### src/rtl/serial_add_ctrl.sv
// Bit-serial adder controller: latches two operands, adds them LSB-first through
// an internal one-bit slice with a carry flop, and presents the parallel result.
module serial_add_ctrl #(
    parameter int WIDTH = 8
) (
    input  logic             clk,
    input  logic             reset,
    input  logic             start,
    input  logic [WIDTH-1:0] a_in,
    input  logic [WIDTH-1:0] b_in,
    output logic             busy,
    output logic             done,
    output logic [WIDTH-1:0] sum,
    output logic             cout
);

    localparam int CNT_W = (WIDTH > 1) ? $clog2(WIDTH) : 1;
    localparam logic [CNT_W-1:0] LAST_BIT = CNT_W'(WIDTH - 1);

    typedef enum logic [1:0] {
        IDLE  = 2'd0,
        SHIFT = 2'd1,
        DONE  = 2'd2
    } state_t;

    state_t           state_q, state_d;
    logic [WIDTH-1:0] a_sh_q, a_sh_d;
    logic [WIDTH-1:0] b_sh_q, b_sh_d;
    logic [WIDTH-1:0] s_sh_q, s_sh_d;
    logic [WIDTH-1:0] sum_q, sum_d;
    logic [CNT_W-1:0] cnt_q, cnt_d;
    logic             carry_q, carry_d;
    logic             cout_q, cout_d;

    logic             s_bit;
    logic             c_bit;
    logic [WIDTH-1:0] s_ins;
    logic [WIDTH-1:0] s_shifted;

    function automatic logic fa_sum(input logic x, input logic y, input logic ci);
        return x ^ y ^ ci;
    endfunction

    function automatic logic fa_carry(input logic x, input logic y, input logic ci);
        return (x & y) | (x & ci) | (y & ci);
    endfunction

    // One-bit adder slice on the current LSBs
    assign s_bit = fa_sum(a_sh_q[0], b_sh_q[0], carry_q);
    assign c_bit = fa_carry(a_sh_q[0], b_sh_q[0], carry_q);

    // New sum bit enters at the MSB; written this way so WIDTH=1 needs no special case
    always_comb begin
        s_ins            = '0;
        s_ins[WIDTH-1]   = s_bit;
        s_shifted        = (s_sh_q >> 1) | s_ins;
    end

    always_comb begin
        state_d = state_q;
        a_sh_d  = a_sh_q;
        b_sh_d  = b_sh_q;
        s_sh_d  = s_sh_q;
        sum_d   = sum_q;
        cnt_d   = cnt_q;
        carry_d = carry_q;
        cout_d  = cout_q;

        case (state_q)
            IDLE: begin
                if (start) begin
                    a_sh_d  = a_in;
                    b_sh_d  = b_in;
                    carry_d = 1'b0;
                    cnt_d   = '0;
                    state_d = SHIFT;
                end
            end
            SHIFT: begin
                carry_d = c_bit;
                a_sh_d  = a_sh_q >> 1;
                b_sh_d  = b_sh_q >> 1;
                s_sh_d  = s_shifted;
                cnt_d   = cnt_q + 1'b1;
                if (cnt_q == LAST_BIT) begin
                    sum_d   = s_shifted;
                    cout_d  = c_bit;
                    state_d = DONE;
                end
            end
            DONE: begin
                state_d = IDLE;
            end
            default: begin
                state_d = IDLE;
            end
        endcase
    end

    always_ff @(posedge clk) begin
        if (reset) begin
            state_q <= IDLE;
            a_sh_q  <= '0;
            b_sh_q  <= '0;
            s_sh_q  <= '0;
            sum_q   <= '0;
            cnt_q   <= '0;
            carry_q <= 1'b0;
            cout_q  <= 1'b0;
        end else begin
            state_q <= state_d;
            a_sh_q  <= a_sh_d;
            b_sh_q  <= b_sh_d;
            s_sh_q  <= s_sh_d;
            sum_q   <= sum_d;
            cnt_q   <= cnt_d;
            carry_q <= carry_d;
            cout_q  <= cout_d;
        end
    end

    assign busy = (state_q == SHIFT) || (state_q == DONE);
    assign done = (state_q == DONE);
    assign sum  = sum_q;
    assign cout = cout_q;

endmodule

### config.mk
export PLATFORM = ihp-sg13g2
export DESIGN_NAME = serial_add_ctrl
export DESIGN_NICKNAME = d
export VERILOG_FILES = /design/src/rtl/serial_add_ctrl.sv
export SDC_FILE = /design/constraint.sdc
export NUM_CORES = 1
export LEC_CHECK = 0
export ABC_AREA = 1
export BUFFER_PORTS_ARGS = -buffer_cell sg13g2_buf_2
export CAP_MARGIN = 25
export CORE_UTILIZATION = 60
export DETAILED_ROUTE_END_ITERATION = 8
export PLACE_DENSITY = 0.86
export SETUP_SLACK_MARGIN = 0.1
export SYNTH_ARGS = -nofsm -noshare
export SYNTH_HDL_FRONTEND = slang
export SYNTH_SLANG_ARGS = --single-unit
### constraint.sdc
create_clock -name clk -period 1.69 [get_ports clk]
set_input_delay 0.2535 -clock clk [delete_from_list [all_inputs] [get_ports clk]]
set_output_delay 0.2535 -clock clk [all_outputs]
set_load 0.02 [all_outputs]
# Yosys cells after proc, flatten, opt, wreduce, memory -nomap -nowiden
# Cells that the tools add are included.
# W data, S select, Z words.
[op_classes] add_sub_neg=1 bitwise_logic=8 reduce_logical=6 mux=11 n_eq_ne=5
[op_table] cell="$pmux W8 S2" count=2
[op_table] cell="$mux W8" count=2
[op_table] cell="$or A7 B8 Y8" count=1
[op_table] cell="$pmux W3 S2" count=1
[op_table] cell="$reduce_and A2 Y1" count=3
[op_table] cell="$mux W2" count=2
[op_table] cell="$ne A2 B2 Y1 const B" count=2
[op_table] cell="$pmux W2 S2" count=1
[op_table] cell="$add A3 B1 Y3 const B" count=1
[op_table] cell="$and A1 B1 Y1" count=3
[op_table] cell="$eq A3 B3 Y1 const B" count=1
[op_table] cell="$mux W3" count=1
[op_table] cell="$eq A2 B1 Y1 const B" count=1
[op_table] cell="$eq A2 B2 Y1 const B" count=1
[op_table] cell="$logic_not A2 Y1" count=1
[op_table] cell="$or A1 B1 Y1" count=2
[op_table] cell="$pmux W1 S2" count=1
[op_table] cell="$reduce_bool A2 Y1" count=1
[op_table] cell="$xor A1 B1 Y1" count=2
[op_table] cell="$logic_or A1 B1 Y1" count=1
[op_table] cell="$mux W1" count=1
[word_totals] out_inout_bits=11 reg_bits=39

# Longest topological paths before layout
# Gate-level depths: netlist of the first run.
[logic_depth] depth_word=4 ltp_mapped=9

# Worst setup path after synthesis of the first run
# Ideal clock, no wire load.
[synth_timing] path_kind="reg2out" startpoint="register state_q[1]" endpoint="output busy" path_buffers=2 slack_ns=0.803 t_arrival_ns=0.633 path_stages_with_launch=6 required_time_ns=1.436 cell_sequence="dfrbpq_1 -> inv_4 -> nand2_2 -> buf_8 -> buf_1 -> nand2b_1"
[synth_between] elab_chain_len=2 elab_cells_between_ends=3 cone_classes="eq/ne (2); reduce/logical (1)"
[synth_rtl] item="start: declaration" line_no="26" text="state_t state_q, state_d;"
[synth_rtl] item="start signal: assignment" line_no="111" text="state_q <= state_d;"
[synth_rtl] item="$eq A2 B1 Y1 or $eq A2 B2 Y1 (tied branches)" line_no="122" text="assign busy = (state_q == SHIFT) || (state_q == DONE);"
[synth_rtl] item="$logic_or A1 B1 Y1 (*)" line_no="122"
[synth_rtl] item="end: declaration" line_no="11" text="output logic busy,"
# Mark *: on every way between the ends. The rest lies on a longest branch, timed or not.

# Final worst setup path of the first run
[layout_timing] startpoint="register state_q[0]" endpoint="register a_sh_q[3]"
[layout_between] elab_chain_len=3 elab_cells_between_ends=6 cone_classes="eq/ne (2); mux (1); reduce/logical (3)"
[layout_rtl] item="$eq A2 B1 Y1 or $logic_not A2 Y1 (tied branches)" line_no="69" text="case (state_q)"
[layout_rtl] item="$reduce_bool A2 Y1 (no source line) or $ne A2 B2 Y1 (tied branches)"
[layout_rtl] item="$reduce_and A2 Y1 (no source line)"
[layout_rtl] item="end signal: assignment" line_no="112" text="a_sh_q <= a_sh_d;"
[layout_rtl] item="end: declaration" line_no="27" text="logic [WIDTH-1:0] a_sh_q, a_sh_d;"
# Several ways; a longest one is shown, not always the timed one.
# A chain may end at the register's enable or synchronous reset.

==> flow_metrics.tcl, run 1 <==
set metrics [dict create \
    grt_max_degree 9 \
    diodes 0 \
    drc 0 \
    grt_pass1_wl_um 9130 \
    clock_latency_ns 0.22 \
    wire_per_inst_um 20.3 \
    crit_slowest_cell "dfrbpq_1" \
    pwr-share-clk 0.220 \
    drv_fanout 0 \
    max_freq_mhz 795 \
    power.switching_mw 0.297 \
    timing.hold.ws_ns 0.204 \
    timing.reg2reg.setup_slack_ns 0.43 \
    synth_mux_area_frac 0 \
    busiest_layer "Metal2" \
    drive_above_1_share 0.168 \
    hold_buffers 0 \
    worst_slew_pin_slew_ns 0.167 \
    cts-resized-gates 0 \
    seq_area_um2 1860 \
    rows 18 \
    worstSetupEndpointType "flip-flop" \
    port_buffers 29 \
    timing.critical_path.mode_cell "buf_1" \
    crit_path_max_incr_delay_ns 0.21 \
    final_cell_mix "39 x a21oi_1, 38 x dfrbpq_1, 38 x tiehi" \
    setup_viol 0 \
    antenna_found_initial 0 \
    tap_cells 0 \
    setup-tns-final_ns 0 \
    core-area_um2 4930 \
    die_area_um2 11700 \
    rsz0062_at_grt "false" \
    min_period_over_period 0.744 \
    p_int_mw 1.52 \
    cts_tree "done" \
    synthTopCellsByArea "dfrbpq_1 58%, a21oi_1 11%, o21ai_1 8.5%" \
    cap_violations 0 \
    synth-simple-area-share 0.141 \
    path_cells "nand2_2 > buf_1 > buf_1 > buf_1 > nor2b_1 > a21oi_1 > a21oi_1" \
    metal4_usage 0.00121 \
    status "finished clean" \
    power_frac_comb 0.071 \
    syn_area_um2 3210 \
    globalplace.congestion 0.466 \
    yosysWarnings 1 \
    min_path_type "input port to flip-flop" \
    crit_required_ns 1.78 \
    die_x_um 108 \
    power_mw 1.82 \
    cp_max_fo 8 \
    multiInputGateArea_um2 1120 \
    nets 292 \
    io_pins 30 \
    drtIter0Drc 68 \
    track_usage 0.0696 \
    vdd_drop_max_mv 3.39 \
    yosysTopAreaCell "dfrbpq_1" \
    synth_comb_area_leader "compound AO/OA/AOI/OAI gates" \
    htreeDepth 3 \
    place_ws_ns 0.500 \
    cp_top_family "buffers and inverters" \
    cts_buffer_depth 2 \
    layout_setup_ws_ns 0.433 \
    slew_headroom 0.934 \
    critical_path_arrival_ns 1.35 \
    via_per_inst 5.30 \
    ys_seq_area_frac 0.580 \
    num_vias 1448 \
    cp-start-kind "flip-flop" \
    path_buf_inv 3 \
    antenna_left 0 \
    synth_xor_area_frac 0 \
    metal3_usage 0.0964 \
    cts_setup_buffers 0 \
    initial_core_util 0.650 \
    seqPwrFrac 0.709 \
    cts_buffers 9 \
    p_leak_nw 85.2 \
    area_delta_synth_final_pct 20.7 \
    final_common_cell "a21oi_1" \
    dp_hpwl_um 4180 \
    synth_compound_area_frac 0.206 \
    syn_inst 193 \
    clock-root-buffer "buf_4" \
    grt-ovfl-total 0 \
    grt_pass1_vias 1470 \
    crit_type "flip-flop to flip-flop" \
    maxSlewViolCount 0 \
    powerDensity_nw_per_um2 469 \
    syn_area_per_cell_um2 16.6 \
    wl_um 5540 \
    fillers 222 \
    clkTransAtPathRegs_ns 0.04 \
    min_period_ns 1.26 \
    yosys.area.top_type_share 0.580 \
    final_hold_viol_count 0 \
    cts_sinks 38 \
    chipHeight_um 108 \
    swShare 0.164 \
    skew_ns 0.00386 \
    metal2_usage 0.194 \
    first_pass_iters 4 \
    ys_seq_elements 38 \
    synth_cell_types 21 \
]
[flip-flops by register name, summed over array words and instances, names as in the netlist]
name,cells
cout,1
state_q,2
a_sh_q,8
s_sh_q,7
cnt_q,3
sum,8
b_sh_q,8
carry_q,1
[per-stage QoR]
step | cells | cell area [um2] | utilization
2_1_floorplan | 230 | 3480 | -
3_3_place_gp | 262 | 3730 | 0.756
3_5_place_dp | 262 | 3730 | 0.756
4_1_cts | 273 | 3870 | 0.785
5_1_grt | 273 | 3870 | 0.785
6_report | 273 | 3870 | 0.785
[path summary, 6_finish.rpt]
check / from / end / cells past startpoint
hold / removal: reset / carry_q$_SDFFE_PP0P_ / 2
setup / recovery: state_q[0]$_SDFFE_PP0P_ / a_sh_q[3]$_SDFFE_PP0P_ / 7
setup reg to reg: state_q[0]$_SDFFE_PP0P_ / a_sh_q[3]$_SDFFE_PP0P_ / 7
hold reg to reg: cnt_q[1]$_SDFFE_PP0P_ / cnt_q[1]$_SDFFE_PP0P_ / 2
[synthesized netlist by cell type]
library cell,number
nand3_1,9
nor2b_1,15
a221oi_1,1
inv_2,1
nor2_1,10
nor2_2,1
buf_2,4
nand2b_1,3
buf_1,6
dfrbpq_1,38
a21oi_1,39
a22oi_1,2
buf_4,1
nor3_1,1
inv_1,14
nand2_1,10
buf_8,1
tiehi,1
o21ai_1,30
nand2_2,4
inv_4,2
[routing by layer]
layer | vias to the layer above | routed length [um]
Metal2 | 615 | 3140
Metal1 | 801 | -
Metal5 | - | 0
Metal4 | 0 | 164
Metal3 | 32 | 2240
[kinds of logic after synthesis]
kind of cell,after synthesis
AOI/OAI and AO/OA,72
and+or+nand+nor,53
DFF,38
buffers and inverters,29
other,1
[power by group through the flow]
stage	clock network, mW	logic (mW)	registers, mW
final	0.399	0.129	1.29
after global routing	0.439	0.145	1.29
after CTS	0.406	0.126	1.29
after detailed placement	0	0.125	1.30
after global placement	0	0.119	1.30
after floorplan	0	0.0926	1.29
[area by class of cell]
class,count,area share
Timing Repair Buffer,44,0.0961
Sequential cell,38,0.481
Clock inverter,2,0.00281
Inverter,17,0.0272
Clock buffer,9,0.0337
Tie cell,38,0.0712
Multi-Input combinational cell,125,0.288
Note: power is estimated with default switching activity, not from simulation.
==> inputs of run 2 (changes only) <==
- ABC_AREA: 1 -> 0
- CORE_UTILIZATION: 60 -> 57
- PLACE_DENSITY: 0.86 -> 0.81
- clock period: 1.69 -> 1.3 ns (I/O delays scaled with it)
==> run 2 against run 1 <==
- wire length shrank 1.9%
- highest routed layer unchanged
- register-to-register slack lost 0.26 ns
- largest cell class unchanged
- area after synthesis grew 10%
==> flow_metrics.tcl, run 2 <==
set metrics [dict create \
    area_delta_synth_final_pct 16.9 \
    cts_tree "done" \
    status "finished clean" \
    setup_viol 0 \
    critical_path_arrival_ns 1.23 \
    io_pins 30 \
    clkTransAtPathRegs_ns 0.04 \
    antenna_left 0 \
    min_period_over_period 0.871 \
    powerDensity_nw_per_um2 575 \
    drv_fanout 0 \
    antenna_found_initial 0 \
    syn_area_um2 3530 \
    chipHeight_um 114 \
    grt_pass1_vias 1499 \
    cts_setup_buffers 0 \
    tap_cells 0 \
    yosysWarnings 1 \
    wl_um 5440 \
    p_leak_nw 132 \
    cp_max_fo 8 \
    setup-tns-final_ns 0 \
    drtIter0Drc 47 \
    synthTopCellsByArea "dfrbpq_1 53%, mux2_1 8.2%, nand2_1 6.8%" \
    worstSetupEndpointType "flip-flop" \
    final_hold_viol_count 0 \
    timing.hold.ws_ns 0.161 \
    globalplace.congestion 0.470 \
    first_pass_iters 4 \
    rows 20 \
    grt_max_degree 9 \
    initial_core_util 0.597 \
    yosysTopAreaCell "dfrbpq_1" \
    crit_type "flip-flop to flip-flop" \
    clock_latency_ns 0.22 \
    max_freq_mhz 883 \
    synth_comb_area_leader "simple AND/OR/NAND/NOR gates" \
    cts_sinks 38 \
    skew_ns 0.00501 \
    die_area_um2 12900 \
    track_usage 0.0633 \
    syn_inst 194 \
    cap_violations 0 \
    clock-root-buffer "buf_4" \
    synth_most_common_cell "dfrbpq_1" \
    placed_area_um2 3980 \
    place_ws_ns 0.198 \
    synth_mux_area_frac 0.0822 \
    num_vias 1406 \
    dp_hpwl_um 4150 \
    grt-ovfl-total 0 \
    rsz0062_at_grt "false" \
    nets 293 \
    port_buffers 29 \
    via_per_inst 5.13 \
    ys_seq_elements 38 \
    design_area_um2 4130 \
    synth_xor_area_frac 0.00822 \
    layout_setup_ws_ns 0.168 \
    grt_pass1_wl_um 8800 \
    final_cell_mix "38 x dfrbpq_1, 38 x tiehi, 33 x nand2_1" \
    min_path_type "input port to flip-flop" \
    cts-resized-gates 0 \
    diodes 0 \
    htreeDepth 3 \
    synth_cell_types 21 \
    syn_area_per_cell_um2 18.2 \
    synthFlopType "dfrbpq_1" \
    hold_buffers 0 \
    drc 0 \
    worst_slew_pin_slew_ns 0.345 \
    ys_seq_area_frac 0.527 \
    core-area_um2 5910 \
    crit_required_ns 1.40 \
    cts_buffers 9 \
    min_period_ns 1.13 \
    cp-start-kind "flip-flop" \
    slew_headroom 0.862 \
    cts_buffer_depth 2 \
    vdd_drop_max_mv 5.30 \
    synth-simple-area-share 0.249 \
    die_x_um 114 \
    wire_per_inst_um 19.9 \
    synth_compound_area_frac 0.0642 \
    maxSlewViolCount 0 \
    drive_above_1_share 0.245 \
    synth_common_cells "38 x dfrbpq_1, 33 x nand2_1, 31 x nor2_1" \
    yosys.area.top_type_share 0.527 \
]
==> run 2: cell count changes in the layout (fill, tap and decap cells not counted), sizes merged <==
| cell | change |
|---|---|
| nor2 | +32 |
| o21ai | -28 |
| a21oi | -22 |
| nand2 | +19 |
| mux2 | +16 |
| nor3 | +16 |
| nor2b | -15 |
| inv | -13 |
| nand3 | -9 |
| a22oi | +3 |
| xnor2 | +2 |
| a221oi | -1 |
| nand4 | +1 |
==> run 2: worst paths after layout <==
kind / start / endpoint / slack, ns / depth (start not counted)
hold reg to reg: sum[2]$_SDFFE_PP0P_ / sum[2]$_SDFFE_PP0P_ / 0.30 / 2
hold / removal: a_in[7] / a_sh_q[7]$_SDFFE_PP0P_ / 0.16 / 3
setup / recovery: state_q[0]$_SDFFE_PP0P_ / sum[7]$_SDFFE_PP0P_ / 0.17 / 5
setup reg to reg: state_q[0]$_SDFFE_PP0P_ / sum[7]$_SDFFE_PP0P_ / 0.17 / 5
==> run 2: metrics by stage <==
step           utilization  total power, mW  instances
3_5_place_dp         0.674             1.86        263
3_3_place_gp         0.674             1.86        263
5_1_grt              0.698             2.44        274
6_report             0.698             2.37        274
2_1_floorplan            -             1.83        231
4_1_cts              0.698             2.38        274
==> run 2: report_power, final <==
| group | internal [mW] | total, mW | switching [mW] |
|---|---|---|---|
| sequential | 1.64 | 1.66 | 0.0202 |
| combinational | 0.0886 | 0.194 | 0.105 |
| clock | 0.258 | 0.523 | 0.265 |
==> run 2: area by class of cell <==
cell class	instances	area, um2
flip-flops and latches	38	1860
clock buffers	9	131
repair buffers	44	399
tie cells	38	276
fillers	284	1790
clock inverters	2	10.9
inverters	4	21.8
multi-input cells	139	1430
==> run 2: per-layer routing <==
metal	share of wire	global-route usage	wire length, um	vias to the layer above
Metal2	0.55	0.164	3000	602
Metal5	0	0	0	-
Metal1	-	-	-	793
Metal4	0.016	0	89	0
Metal3	0.43	0.0971	2350	11
==> run 2: kinds of logic (layout without fill, tap and decap cells) <==
group | after synthesis | count (layout)
muxes | 16 | 16
AOI/OAI and AO/OA | 24 | 24
xor gates and xnor gates | 2 | 2
and+or+nand+nor | 97 | 97
buffers and inverters | 16 | 59
other | 1 | 38
DFF | 38 | 38
==> run 2: worst max-delay path: stages (launching register included) <==
cell,delay [ns]
dfrbpq_1,0.26
nand4_1,0.24
nand2b_1,0.20
buf_1,0.17
nand2_1,0.06
a21oi_1,0.07
==> inputs of run 3 (changes only) <==
- CORE_UTILIZATION: 57 -> 55
- CTS_BUF_LIST: unset -> sg13g2_buf_16
- PLACE_DENSITY: 0.81 -> 0.79
==> run 3 against run 2 <==
- global-route usage is 0.16 points higher
- cell count rose by 0.36%
- via count fell by 1.0%
- wire length is 2.9% higher
- combinational power barely moved
==> flow_metrics.tcl, run 3 (synthesis results as in run 2) <==
set metrics [dict create \
    status "finished clean" \
    via_per_inst 5.06 \
    diodes 0 \
    rows 20 \
    nets 294 \
    min_period_over_period 0.851 \
    max_freq_mhz 904 \
    worstSetupEndpointType "flip-flop" \
    cts_buffer_depth 2 \
    grt_max_degree 9 \
    port_buffers 29 \
    dp_hpwl_um 4300 \
    hold_buffers 0 \
    initial_core_util 0.586 \
    timing.reg2reg.setup_slack_ns 0.19 \
    drtIter0Drc 57 \
    cp-start-kind "flip-flop" \
    track_usage 0.0648 \
    wl_um 5600 \
    setup_viol 0 \
    min_path_type "input port to flip-flop" \
    cap_violations 0 \
    antenna_found_initial 0 \
    cts_sinks 38 \
    dp.cells 264 \
    clock_latency_ns 0.16 \
    skew_ns 0.00144 \
    min_period_ns 1.11 \
    crit_required_ns 1.33 \
    vdd_drop_max_mv 6.67 \
    io_pins 30 \
    cts_tree "done" \
    crit_type "flip-flop to flip-flop" \
    clock-root-buffer "buf_16" \
    area_delta_synth_final_pct 24.9 \
    cts_setup_buffers 0 \
    antenna_left 0 \
    chipHeight_um 115 \
    drive_above_1_share 0.244 \
    layout.cells.non_filler 275 \
    grt_pass1_vias 1506 \
    tap_cells 0 \
    num_vias 1392 \
    cp_max_fo 8 \
    grt_pass1_wl_um 9270 \
    critical_path_arrival_ns 1.14 \
    die_area_um2 13300 \
    htreeDepth 3 \
    cts_buffers 9 \
    place_ws_ns 0.197 \
    final_hold_viol_count 0 \
    wire_per_inst_um 20.4 \
    core-area_um2 6020 \
    first_pass_iters 4 \
    drc 0 \
    p_leak_nw 130 \
    setup-tns-final_ns 0 \
    grt-ovfl-total 0 \
    worst_slew_pin_slew_ns 0.350 \
    powerDensity_nw_per_um2 735 \
    layout_setup_ws_ns 0.194 \
    die_x_um 115 \
    drv_fanout 0 \
    globalplace.congestion 0.468 \
    maxSlewViolCount 0 \
    clkTransAtPathRegs_ns 0.02 \
    final_cell_mix "38 x dfrbpq_1, 38 x tiehi, 33 x nand2_1" \
    slew_headroom 0.860 \
    rsz0062_at_grt "false" \
]
==> run 3: power breakdown <==
group / switching [mW] / internal [mW] / total (mW)
registers: 0.0210 / 1.64 / 1.66
clock network: 0.375 / 1.01 / 1.38
logic: 0.105 / 0.0877 / 0.193
total: 0.500 / 2.74 / 3.24
==> run 3: worst paths after layout <==
kind                      startpoint                endpoint  cells after the start
max          state_q[1]$_SDFFE_PP0P_   cnt_q[0]$_SDFFE_PP0P_                      6
min                          a_in[7]  a_sh_q[7]$_SDFFE_PP0P_                      3
max reg2reg  state_q[1]$_SDFFE_PP0P_   cnt_q[0]$_SDFFE_PP0P_                      6
min reg2reg   s_sh_q[1]$_SDFFE_PP0P_     sum[0]$_SDFFE_PP0P_                      2
==> run 3: through the flow <==
step	total power, mW	utilization	hold slack [ns]	area (um2)
floorplan	1.83	-	0.273	3800
global placement	1.86	0.661	0.277	3980
detailed placement	1.87	0.661	0.283	3980
CTS	3.25	0.731	0.208	4400
global route	3.31	0.732	0.231	4410
finish	3.24	0.732	0.219	4410
==> run 3: metal layers <==
metal / GRT usage / vias up / wire (um)
Metal5: 0 / - / 0
Metal4: 0 / 0 / 31
Metal3: 0.101 / 6 / 2390
Metal2: 0.166 / 590 / 3170
Metal1: - / 796 / -
==> run 3: repair_timing <==
| item | 4_1_cts | 5_1_grt |
|---|---|---|
| endpoints found under the setup margin | 0 | 1 |
| resized for setup | 0 | 1 |
| endpoints found under the hold margin | 0 | 0 |
==> run 3: worst max-delay path, stage by stage, from the launching register on <==
cell      delay [ns]
dfrbpq_1        0.24
nand2b_2        0.23
buf_8           0.14
buf_1           0.16
nor2_1          0.09
a21oi_1         0.05
nor2_1          0.07
==> run 3: area by class of cell <==
| type | instances | area, um2 |
|---|---|---|
| sequential | 38 | 1860 |
| fill | 267 | 1610 |
| multi-input combinational | 139 | 1430 |
| clock buffer | 9 | 408 |
| timing repair buffer | 45 | 399 |
| tie | 38 | 276 |
| inverter | 4 | 21.8 |
| clock inverter | 2 | 10.9 |
